[src/rtl/riscv_pkg.sv]
`default_nettype none
// +----------------------------------------------------------------------+
// | riscv_pkg: shared constants and pipeline-register types               |
// | Rev 1.0                                                               |
// +----------------------------------------------------------------------+
package riscv_pkg;

  localparam int unsigned XLEN = 32;
  localparam logic [XLEN-1:0] NOP_INST = 32'h0000_0013;
  localparam logic [XLEN-1:0] RESET_PC_DEFAULT = 32'h0000_0000;

  typedef struct packed {
    logic [XLEN-1:0] pc;
    logic [XLEN-1:0] pc4;
    logic [XLEN-1:0] inst;
    logic            valid;
  } ifid_t;

endpackage : riscv_pkg
`default_nettype wire

[src/rtl/if_id_reg.sv]
`default_nettype none
// +----------------------------------------------------------------------+
// | if_id_reg: pipeline register with flush > hold > load priority        |
// | Rev 1.0                                                               |
// +----------------------------------------------------------------------+
module if_id_reg
  import riscv_pkg::*;
#(
  parameter logic [XLEN-1:0] NOP_INST_P = NOP_INST
) (
  input  logic  clk,
  input  logic  rst_n,
  input  logic  hold_i,
  input  logic  flush_i,
  input  ifid_t load_i,
  output ifid_t ifid_o
);

  ifid_t bubble;
  ifid_t ifid_q;
  ifid_t ifid_d;

  assign bubble = '{pc: '0, pc4: '0, inst: NOP_INST_P, valid: 1'b0};

  always_comb begin
    ifid_d = load_i;
    if (flush_i) begin
      ifid_d = bubble;
    end else if (hold_i) begin
      ifid_d = ifid_q;
    end
  end

  always_ff @(posedge clk) begin
    if (!rst_n) begin
      ifid_q <= bubble;
    end else begin
      ifid_q <= ifid_d;
    end
  end

  assign ifid_o = ifid_q;

endmodule : if_id_reg
`default_nettype wire

[src/rtl/if_fetch_stage.sv]
`default_nettype none
// +----------------------------------------------------------------------+
// | if_fetch_stage: PC register, next-PC selection and IF/ID capture      |
// | Rev 1.0                                                               |
// +----------------------------------------------------------------------+
module if_fetch_stage
  import riscv_pkg::*;
#(
  parameter logic [31:0] RESET_PC = RESET_PC_DEFAULT,
  parameter logic [31:0] NOP_INST = riscv_pkg::NOP_INST
) (
  input  logic        clk,
  input  logic        rst_n,
  input  logic        stall,
  input  logic        redirect,
  input  logic [31:0] redirect_pc,
  output logic [31:0] imem_addr,
  input  logic [31:0] imem_data,
  output logic [31:0] pc,
  output logic [31:0] ifid_pc,
  output logic [31:0] ifid_pc4,
  output logic [31:0] ifid_inst,
  output logic        ifid_valid
);

  logic [31:0] pc_q;
  logic [31:0] pc_d;
  logic [31:0] pc_plus4;
  ifid_t       ifid_load;
  ifid_t       ifid;
  logic        unused_redirect_lsb;

  // Targets are word aligned; the byte-offset bits carry no meaning here.
  assign unused_redirect_lsb = ^redirect_pc[1:0];

  assign pc_plus4 = pc_q + 32'd4;

  always_comb begin
    pc_d = pc_q;
    if (redirect) begin
      pc_d = {redirect_pc[31:2], 2'b00};
    end else if (!stall) begin
      pc_d = pc_plus4;
    end
  end

  always_ff @(posedge clk) begin
    if (!rst_n) begin
      pc_q <= RESET_PC;
    end else begin
      pc_q <= pc_d;
    end
  end

  assign ifid_load = '{pc: pc_q, pc4: pc_plus4, inst: imem_data, valid: 1'b1};

  if_id_reg #(
    .NOP_INST_P (NOP_INST)
  ) u_if_id_reg (
    .clk     (clk),
    .rst_n   (rst_n),
    .hold_i  (stall),
    .flush_i (redirect),
    .load_i  (ifid_load),
    .ifid_o  (ifid)
  );

  assign imem_addr  = {2'b00, pc_q[31:2]};
  assign pc         = pc_q;
  assign ifid_pc    = ifid.pc;
  assign ifid_pc4   = ifid.pc4;
  assign ifid_inst  = ifid.inst;
  assign ifid_valid = ifid.valid;

endmodule : if_fetch_stage
`default_nettype wire

[config.mk]
export PLATFORM = asap7
export DESIGN_NAME = if_fetch_stage
export DESIGN_NICKNAME = d
export VERILOG_FILES = /design/src/rtl/riscv_pkg.sv /design/src/rtl/if_id_reg.sv /design/src/rtl/if_fetch_stage.sv
export SDC_FILE = /design/constraint.sdc
export NUM_CORES = 1
export LEC_CHECK = 0
export BUFFER_PORTS_ARGS = -buffer_cell BUFx3_ASAP7_75t_R
export CORE_MARGIN = 1.5
export CORE_UTILIZATION = 45
export CORNER = TC
export CTS_BUF_LIST = BUFx8_ASAP7_75t_R
export CTS_CLUSTER_SIZE = 10
export DETAILED_ROUTE_END_ITERATION = 8
export MAX_ROUTING_LAYER = M5
export PLACE_DENSITY = 0.73
export SETUP_SLACK_MARGIN = 30.0
export SLEW_MARGIN = 20
export SYNTH_ARGS = -nofsm -noshare
export SYNTH_HDL_FRONTEND = slang
export SYNTH_SLANG_ARGS = --single-unit
[constraint.sdc]
# times in ps, capacitances in fF
create_clock -name clk -period 590 [get_ports clk]
set_clock_uncertainty 15 [all_clocks]
set_input_delay 59 -clock clk [delete_from_list [all_inputs] [get_ports clk]]
set_output_delay 59 -clock clk [all_outputs]
set_load 5 [all_outputs]
# --- After elaboration in Yosys (flattened, before gate mapping) ---
# Index checks and enable logic that the tools add are counted.
classes:
  add_sub_neg: 1
  eq_ne: 1
  mux: 2
  bitwise_logic: 1
  reduce_logical: 1
op_table:
  columns: ["op", "n"]
  rows:
  - ["$mux W32", 2]
  - ["$add A32 B3 Y32 const B", 1]
  - ["$ne A2 B1 Y1 const B", 1]
  - ["$reduce_or A2 Y1", 1]
  - ["$not A1 Y1", 1]
totals:
  reg_bits: 129
  inputBits: 68
  word_cells: 12

# --- Logic depth before layout (Yosys ltp) ---
# Gate-level depths: netlist (run 1).
logic_depth:
  depth_word: 3
  ltp_mapped: 7
  depth_no_buf: 5

# --- Cells and area by module ---
# Synthesis (run 1) repeated with hierarchy kept, for this count alone.
hier_totals:
  cells_unflattened: 756
  area_unflattened_um2: 93.093
by_module_without_submodules:
  columns: ["mod", "n_inst", "cells_per_inst", "area_each_um2"]
  rows:
  - ["if_id_reg", 1, 426, 56.133]
  - ["if_fetch_stage", 1, 330, 36.960]

# --- Least setup slack after synthesis (run 1) ---
# OpenSTA, ideal clock, no wires.
synth_path:
  path_type: "flip-flop to flip-flop"
  from: "register pc_q[2], in the netlist pc[2]"
  to: "register u_if_id_reg.ifid_q (netlist bit u_if_id_reg.ifid_o[53])"
  setup_time_ps: 20.3
  arrival_time_ps: 315.9
  t_required_ps: 554.7
  path_slack_ps: 238.8
  path_stages_with_launch: 8
  path_buffers: 2
  period_less_slack_ps: 351.2
  cell_sequence: "DFFHQNx1 > OR3x1 > BUFx3 > OR5x1 > BUFx6f > OR4x1 > OA33x2 > NAND2x2"
synth_between:
  elab_chain_len: 1
synth_rtl:
  columns: ["element", "line_no", "text"]
  rows:
  - ["start: declaration", "if_fetch_stage.sv:26", "logic [31:0] pc_q;"]
  - ["start signal: assignment", "if_fetch_stage.sv:51", "pc_q <= pc_d;"]
  - ["$add A32 B3 Y32", "if_fetch_stage.sv:36", "assign pc_plus4 = pc_q + 32'd4;"]
  - ["end signal: assignment", "if_id_reg.sv:36", "ifid_q <= bubble;"]
  - ["end signal: assignment", "if_id_reg.sv:38", "ifid_q <= ifid_d;"]
  - ["end: declaration", "if_id_reg.sv:20", "ifid_t ifid_q;"]
# Every way passes these cells.
# A chain may end at the register's enable or synchronous reset.

# --- Worst setup path after layout (run 1) ---
layout_path:
  from: "register pc_q[2], in the netlist pc[2]"
  to: "register pc_q[23], in the netlist pc[23]"
layout_between:
  elab_chain_len: 3
layout_rtl:
  columns: ["element", "line_no", "text"]
  rows:
  - ["$add A32 B3 Y32", "if_fetch_stage.sv:36", null]
  - ["$mux W32", "if_fetch_stage.sv:42", "end else if (!stall) begin"]
  - ["$mux W32", "if_fetch_stage.sv:40", "if (redirect) begin"]
# Every way passes these cells. The select of a mux whose other input is x is not followed.

==> results of run 1 <==
## what timing repair did
action | 4_1_cts | 5_1_grt
hold endpoints to repair | 1 | 3
hold buffers | 1 | 3
setup buffers | 0 | 0
## report_power, final
group          internal [mW]  switching [mW]  leakage, nW
clock                  0.119           0.107         5.87
sequential             0.261          0.0103         27.4
combinational         0.0507          0.0626         69.5
total                  0.431           0.180          103
## kinds of logic (layout without fill, tap and decap cells)
family / after synthesis / count (layout) / share of synthesized area, %
buf+inv: 204 / 385 / 13.9
compound gates: 147 / 147 / 21.5
other cells: 1 / 8 / 0.0540
xor+xnor: 12 / 12 / 2.41
simple gates: 157 / 157 / 17.9
flops: 123 / 123 / 44.3
## registers in the layout (all words and copies together), names as in the netlist
name                cells
pc                     30
u_if_id_reg.ifid_o     93
## layer usage
metal,part of all wire [%],GRT usage (%)
M5,7.2,3.90
M7,0,-
M4,11,4.44
M6,0,-
M3,44,16.9
M2,37,18.9
## Yosys cell counts, types with 3 or more instances
| master | number |
|---|---|
| OA211x2 | 61 |
| OA21x2 | 8 |
| OR2x2 | 39 |
| OR3x1 | 16 |
| AND2x2 | 10 |
| OAI21x1 | 7 |
| AO222x2 | 6 |
| INVx1 | 127 |
| AO21x1 | 20 |
| OR5x1 | 6 |
| NOR2x1 | 7 |
| AND3x1 | 12 |
| AO221x1 | 9 |
| XNOR2x2 | 9 |
| AO22x1 | 7 |
| DFFHQNx1 | 123 |
| NOR3x1 | 3 |
| OR4x1 | 15 |
| BUFx2 | 75 |
| AO32x1 | 23 |
| NAND2x1 | 46 |
## per-stage QoR
stage / std cells / setup slack (ps) / hold slack [ps] / total power, mW / util (%)
2_1_floorplan: 651 / 239 / 48.4 / 0.358 / -
3_3_place_gp: 892 / 208 / 48.5 / 0.391 / 55.1
3_5_place_dp: 892 / 206 / 49.3 / 0.392 / 55.1
4_1_cts: 925 / 202 / 0.152 / 0.612 / 57.7
5_1_grt: 930 / 191 / 0.330 / 0.625 / 58.2
6_report: 930 / 196 / 2.79 / 0.611 / 58.2
## worst max path at each step
stage	slack (ps)	depth (start not counted)	startpoint	end
after floorplan	239	7	pc[2]	u_if_id_reg.ifid_o[53]
final	196	5	pc[2]	pc[23]
after global placement	208	5	pc[2]	pc[18]
after CTS	202	5	pc[2]	pc[23]
after global routing	191	5	pc[2]	pc[23]
after detailed placement	206	5	pc[2]	pc[23]
## final cells by class
class                   instances  area, um2  area share [%]
flip-flops and latches        123       35.9            34.8
multi-input cells             316       33.8            32.8
repair buffers                226       20.2            19.6
inverters                     127       5.57            5.40
clock buffers                  19       3.32            3.23
well taps                      98       2.86            2.77
clock inverters                13       1.14            1.10
tie cells                       8      0.350           0.340
==> impl_metrics.json, run 1 <==
{
  "run_status": "finished clean",
  "clockRootBuffer": "BUFx8",
  "worstMarginPinSlew_ps": 241,
  "grtUsageTotal_pct": 11.7,
  "crit_arrival_ps": 435,
  "post_synth_num_cell_types": 34,
  "timing.reg2reg.setup_slack_ps": 196,
  "cts_made_buffers": 17,
  "layout.nets": 887,
  "critPathLaunchType": "flop",
  "synth_flop_cell": "DFFHQNx1",
  "finalInstanceArea_um2": 103,
  "clock_path_buffers": 2,
  "die_w_um": 16.4,
  "wl_per_cell_um": 2.20,
  "synth_cells": 644,
  "drc": 0,
  "grt_pass1_wl_mm": 3.07,
  "synth_area_leaders": "DFFHQNx1, OA211x2, INVx1",
  "grt_pass1_vias": 5997,
  "nFillCells": 957,
  "cp_top_family": "simple AND/OR/NAND/NOR gates",
  "timing.rr.start": "pc[2]",
  "hold_class": "input port to flop",
  "critPathKind": "flop to flop",
  "drive_above_1_share_pct": 48.1,
  "final.period_utilization_pct": 66.8,
  "ioPinCount": 229,
  "maxClockFrequency_ghz": 2.54,
  "r2r_end": "pc[23]",
  "rows": 49,
  "route.m3.wl_um": 906,
  "layout_common_cells": "BUFx3, INVx1, DFFHQNx1",
  "cp.required_ps": 631,
  "wl_m4_um": 233,
  "relSlewSlack_pct": 24.6,
  "ant_nets": 0,
  "ys_seq_area_share_pct": 44.3,
  "cpMaxStageDelayCell": "OR5x1",
  "drt_pass1_iterations": 4,
  "grt_max_degree": 81,
  "die-area_um2": 269,
  "wl_m2_um": 758,
  "async_reset_ff_share_pct": 0,
  "numClockSinks": 123,
  "peakVddDrop_mv": 1.96,
  "avgSynthCellArea_um2": 0.126,
  "yosysTopAreaCellShare_pct": 44.3,
  "clk_pin_slew_worst_paths_ps": 16,
  "min_period_ps": 394,
  "min_delay_worst_endpoint": "pc[18]",
  "crit_path_end_kind": "flop",
  "critical_path.cell_chain": "OR3x1, OR5x1, OR4x1, OA211x2, AO221x1",
  "io_buffers": 218,
  "vias": 6299,
  "first_iter_violations": 183,
  "initial_core_util_pct": 45.7,
  "coreArea_um2": 177,
  "final_common_cell": "BUFx3",
  "clkLatencyLatePin_ps": 63,
  "wl_mm": 2.05,
  "finalMaxSlewViolations": 0,
  "hp-start": "redirect_pc[18]",
  "rsz0062_at_grt": "no",
  "place_area_um2": 97.7,
  "place_congestion": 0.595,
  "finalSetupTns_ps": 0,
  "htree_num_levels": 4,
  "ctsResizeCount": 0,
  "via_per_inst": 6.77,
  "cts_tree": "built",
  "hold_depth": 2,
  "die_h_um": 16.4,
  "max_stage_delay_ps": 96,
  "ff2ff_path_depth": 5,
  "area_delta_synth_final_pct": 27.3,
  "crit_buf_inv": 0,
  "p_leak_nw": 103,
  "cap_violations": 0,
  "ys_ff_latch": 123,
  "worstPathMaxFanout": 13,
  "antenna_cells": 0,
  "p_per_area_mw_per_mm2": 5930,
  "overflow": 0,
  "timing.final.hold_violations": 0,
  "yosysWarnings": 1,
  "setup_viol": 0,
  "syn_area_um2": 80.9,
  "yosys.area.top_type": "DFFHQNx1",
  "dp_hpwl_mm": 1.54
}
No activity file was read; power rests on OpenSTA's default activity.
==> run 2: changes to the inputs <==
Settings changed: PLACE_DENSITY 0.73 to 0.76.
Clock period 590 ps to 360 ps, I/O delays scaled along.
==> impl_metrics.json, run 2 (synthesized netlist as in run 1, its figures left out) <==
{
  "coreArea_um2": 177,
  "hp-start": "redirect_pc[23]",
  "crit_arrival_ps": 368,
  "hold_ws_ps": 2.31,
  "worstMarginPinSlew_ps": 128,
  "cap_violations": 0,
  "die_w_um": 16.4,
  "critPathKind": "flop to flop",
  "layout.nets": 957,
  "die-area_um2": 269,
  "final_common_cell": "BUFx3",
  "peakVddDrop_mv": 3.12,
  "run_status": "finished clean",
  "first_iter_violations": 109,
  "htree_num_levels": 4,
  "drive_above_1_share_pct": 52.1,
  "p_leak_nw": 110,
  "overflow": 0,
  "p_per_area_mw_per_mm2": 9220,
  "numClockSinks": 123,
  "via_per_inst": 6.72,
  "grt_max_degree": 55,
  "final.period_utilization_pct": 91.0,
  "ioPinCount": 229,
  "drc": 0,
  "clk_pin_slew_worst_paths_ps": 15,
  "min_period_ps": 328,
  "setup_viol": 0,
  "wl_m4_um": 241,
  "clockRootBuffer": "BUFx8",
  "hold_class": "input port to flop",
  "layout_common_cells": "BUFx3, INVx1, DFFHQNx1",
  "initial_core_util_pct": 45.7,
  "worstPathMaxFanout": 6,
  "wl_mm": 2.09,
  "rsz0062_at_grt": "yes",
  "antenna_cells": 0,
  "vias": 6713,
  "ant_nets": 0,
  "area_delta_synth_final_pct": 33.7,
  "grt_pass1_wl_mm": 3.15,
  "io_buffers": 218,
  "maxClockFrequency_ghz": 3.05,
  "finalMaxSlewViolations": 0,
  "timing.rr.start": "pc[10]",
  "place_congestion": 0.583,
  "clock_path_buffers": 2,
  "timing.final.hold_violations": 0,
  "crit_path_end_kind": "flop",
  "ff2ff_path_depth": 6,
  "clkLatencyLatePin_ps": 62,
  "grt_pass1_vias": 6122,
  "startpoint": "pc[10]",
  "grtUsageTotal_pct": 12.0,
  "hold_depth": 3,
  "wl_per_cell_um": 2.09,
  "cts_tree": "built",
  "dp_hpwl_mm": 1.54,
  "die_h_um": 16.4,
  "cp.required_ps": 401,
  "route.m3.wl_um": 914,
  "nFillCells": 933,
  "rows": 49,
  "wl_m2_um": 821,
  "critPathLaunchType": "flop",
  "finalSetupTns_ps": 0,
  "largest_reg_flops": 93,
  "cts_made_buffers": 17,
  "relSlewSlack_pct": 59.9,
  "drt_pass1_iterations": 4
}
## run 2: cell types whose count changed in the layout (fill, tap and decap cells not counted)
| cell | delta |
|---|---|
| INVx1 | +1 |
| BUFx3 | +26 |
| INVx6 | -1 |
| BUFx6f | +4 |
| OR4x1 | -1 |
| INVx3 | +2 |
| BUFx16f | -2 |
| OR5x2 | +1 |
| INVx5 | -3 |
| BUFx2 | +41 |
| OR4x2 | +1 |
## run 2: cell type report
cell class / count / area (um2) / share of cell area [%]
tie cells: 8 / 0.350 / 0.323
repair buffers: 295 / 25.4 / 23.5
clock buffers: 19 / 3.32 / 3.07
clock inverters: 12 / 0.904 / 0.836
multi-input cells: 317 / 33.9 / 31.4
flip-flops and latches: 123 / 35.9 / 33.2
inverters: 127 / 5.57 / 5.15
well taps: 98 / 2.86 / 2.64
## run 2: worst max-delay path, stage by stage (launching register included)
cell	delay, ps
DFFHQNx1	68
OR4x1	53
OR5x2	68
BUFx6f	25
OR3x1	30
AND2x2	21
AO222x2	40
## run 2: per-stage QoR
| step | setup WS [ps] | area, um2 | std cells | total power [mW] | util, % |
|---|---|---|---|---|---|
| after floorplan | 13.3 | 81.2 | 651 | 0.586 | - |
| after global placement | 15.9 | 99.7 | 913 | 0.645 | 56.3 |
| after detailed placement | 15.2 | 99.7 | 913 | 0.646 | 56.3 |
| after CTS | 29.8 | 107 | 989 | 1.00 | 60.6 |
| after global routing | 26.2 | 108 | 999 | 1.02 | 61.1 |
| final | 32.4 | 108 | 999 | 0.998 | 61.1 |
## run 2: power breakdown
group | switching [mW] | leakage (nW) | internal (mW)
registers | 0.0134 | 27.4 | 0.428
logic | 0.110 | 76.8 | 0.0914
clock network | 0.164 | 5.51 | 0.191
## run 2: routing by layer
metal | global-route usage [%] | share of wire [%]
M3 | 17.0 | 44
M4 | 4.24 | 12
M2 | 20.9 | 39
M6 | - | 0
M5 | 3.35 | 5.5
M7 | - | 0
## run 2: path summary, 6_finish.rpt
kind	end	slack, ps
setup reg to reg	pc[19]	32
setup / recovery	pc[19]	32
hold / removal	pc[23]	2
hold reg to reg	u_if_id_reg.ifid_o[39]	49
## run 2: timing repair
item | CTS | global route
hold buffers | 43 | 2
pin swaps | 1 | 4
gates resized for setup | 2 | 0
endpoints found under the setup margin | 8 | 7
setup buffers | 2 | 7
hold endpoints to repair | 32 | 2
gates cloned | 0 | 1
==> run 3: changes to the inputs <==
Settings changed: CELL_PAD_IN_SITES_DETAIL_PLACEMENT set to 0, CELL_PAD_IN_SITES_GLOBAL_PLACEMENT set to 1, CORE_UTILIZATION 45 to 36, PLACE_DENSITY 0.76 to 0.79.
==> impl_metrics.json, run 3 (synthesized netlist as in run 1, its figures left out) <==
{
  "run_status": "finished clean",
  "cp.required_ps": 401,
  "clk_pin_slew_worst_paths_ps": 15,
  "cts_made_buffers": 17,
  "antenna_cells": 0,
  "critPathKind": "flop to flop",
  "peakVddDrop_mv": 2.71,
  "io_buffers": 218,
  "maxClockFrequency_ghz": 3.07,
  "overflow": 0,
  "largest_reg_flops": 93,
  "startpoint": "pc[10]",
  "layout.nets": 965,
  "relSlewSlack_pct": 57.7,
  "crit_path_end_kind": "flop",
  "coreArea_um2": 222,
  "layout_common_cells": "BUFx3, INVx1, DFFHQNx1",
  "wl_per_cell_um": 2.14,
  "via_per_inst": 6.49,
  "grtUsageTotal_pct": 10.3,
  "place_area_um2": 100,
  "setup_viol": 0,
  "dp_hpwl_mm": 1.63,
  "place_congestion": 0.585,
  "cp_top_family": "simple AND/OR/NAND/NOR gates",
  "clkLatencyLatePin_ps": 62,
  "cpMaxStageDelayCell": "OR5x2",
  "drc": 0,
  "initial_core_util_pct": 36.4,
  "vias": 6618,
  "first_iter_violations": 172,
  "die_h_um": 18.0,
  "crit_end": "pc[23]",
  "drive_above_1_share_pct": 52.9,
  "wl_mm": 2.18,
  "rows": 55,
  "route.m3.wl_um": 979,
  "rsz0062_at_grt": "no",
  "die_w_um": 18.0,
  "drt_pass1_iterations": 4,
  "worstPathMaxFanout": 5,
  "htree_num_levels": 4,
  "ff2ff_path_depth": 5,
  "crit_buf_inv": 0,
  "cap_violations": 0,
  "grt_pass1_vias": 6112,
  "swShare_pct": 28.9,
  "clock_path_buffers": 2,
  "timing.rr.start": "pc[10]",
  "multiInputGateArea_um2": 34.0,
  "min_period_ps": 326,
  "p_comb_share_pct": 20.3,
  "power_switching_uw": 289,
  "grt_max_degree": 106,
  "power.share.clock_pct": 35.6,
  "seqPwrFrac_pct": 44.1,
  "p_leak_nw": 110,
  "finalMaxSlewViolations": 0,
  "critical_path.cell_chain": "OR4x1, OR5x2, OR4x1, OA211x2, AO221x1",
  "wl_m2_um": 822,
  "worstMarginPinSlew_ps": 135,
  "p_per_area_mw_per_mm2": 9170,
  "crit_arrival_ps": 367,
  "area_delta_synth_final_pct": 34.8,
  "hold_class": "input port to flop",
  "final_common_cell": "BUFx3",
  "die-area_um2": 324,
  "ioPinCount": 229,
  "final.period_utilization_pct": 90.5,
  "max_stage_delay_ps": 68,
  "r2r_end": "pc[23]",
  "finalInstanceArea_um2": 109,
  "cp_common_cell": "OR4x1",
  "register_area_um2": 35.9,
  "timing.final.hold_violations": 0,
  "ant_nets": 0,
  "finalSetupTns_ps": 0,
  "crit_cells": 5,
  "p_int_uw": 712,
  "grt_pass1_wl_mm": 3.19,
  "cts_tree": "built",
  "critPathLaunchType": "flop",
  "wl_m4_um": 224,
  "clockRootBuffer": "BUFx8",
  "nFillCells": 1189,
  "numClockSinks": 123,
  "timing.reg2reg.setup_slack_ps": 34
}
run 3: repair_timing:
action / in CTS / in global routing
gates resized for setup: 2 / 4
setup buffers: 1 / 10
hold buffers: 46 / 5
pin swaps: 1 / 6
cloned: 0 / 1
hold endpoints to repair: 33 / 5
endpoints found under the setup margin: 9 / 10
run 3: per-stage QoR:
step	util [%]	total power, mW	hold WS (ps)	cells	setup WS (ps)
global route	49.1	1.03	0.834	1019	30.3
floorplan	-	0.586	28.0	651	13.3
CTS	48.5	1.01	0.00160	1003	29.4
finish	49.1	1.00	3.58	1019	34.1
detailed placement	45.0	0.647	44.0	925	12.9
global placement	45.0	0.646	43.8	925	13.0
run 3: final cells by class:
cell class / count / area share, %
tie: 8 / 0.321
clock inverter: 12 / 0.828
timing repair buffer: 303 / 23.8
tap: 110 / 2.94
sequential: 123 / 32.9
inverter: 127 / 5.10
multi-input combinational: 317 / 31.1
clock buffer: 19 / 3.05
run 3: power groups by stage:
| stage | Sequential, mW | Combinational, mW | Clock (mW) |
|---|---|---|---|
| after global placement | 0.454 | 0.192 | 0 |
| after detailed placement | 0.454 | 0.193 | 0 |
| after CTS | 0.441 | 0.202 | 0.362 |
| after global routing | 0.442 | 0.212 | 0.375 |
| final | 0.441 | 0.203 | 0.356 |
| after floorplan | 0.454 | 0.132 | 0 |
run 3: worst min-delay path by stage:
stage,depth (start not counted),endpoint,from
2_1_floorplan,1,pc[14],redirect_pc[14]
3_3_place_gp,2,pc[14],redirect_pc[14]
3_5_place_dp,2,pc[14],redirect_pc[14]
4_1_cts,3,pc[16],redirect_pc[16]
5_1_grt,3,pc[4],redirect_pc[4]
6_report,3,pc[4],redirect_pc[4]
run 3: metal layers:
| metal | global-route usage, % | share of wire [%] |
|---|---|---|
| M7 | - | 0 |
| M6 | - | 0 |
| M5 | 4.06 | 7.2 |
| M4 | 3.52 | 10 |
| M3 | 14.5 | 45 |
| M2 | 16.8 | 38 |
run 3: worst reg2reg max path: stages (launching register included):
cell and delay [ps]:
DFFHQNx1 66, OR4x1 53, OR5x2 68, OR4x1 47, OA211x2 40, AO221x1 31
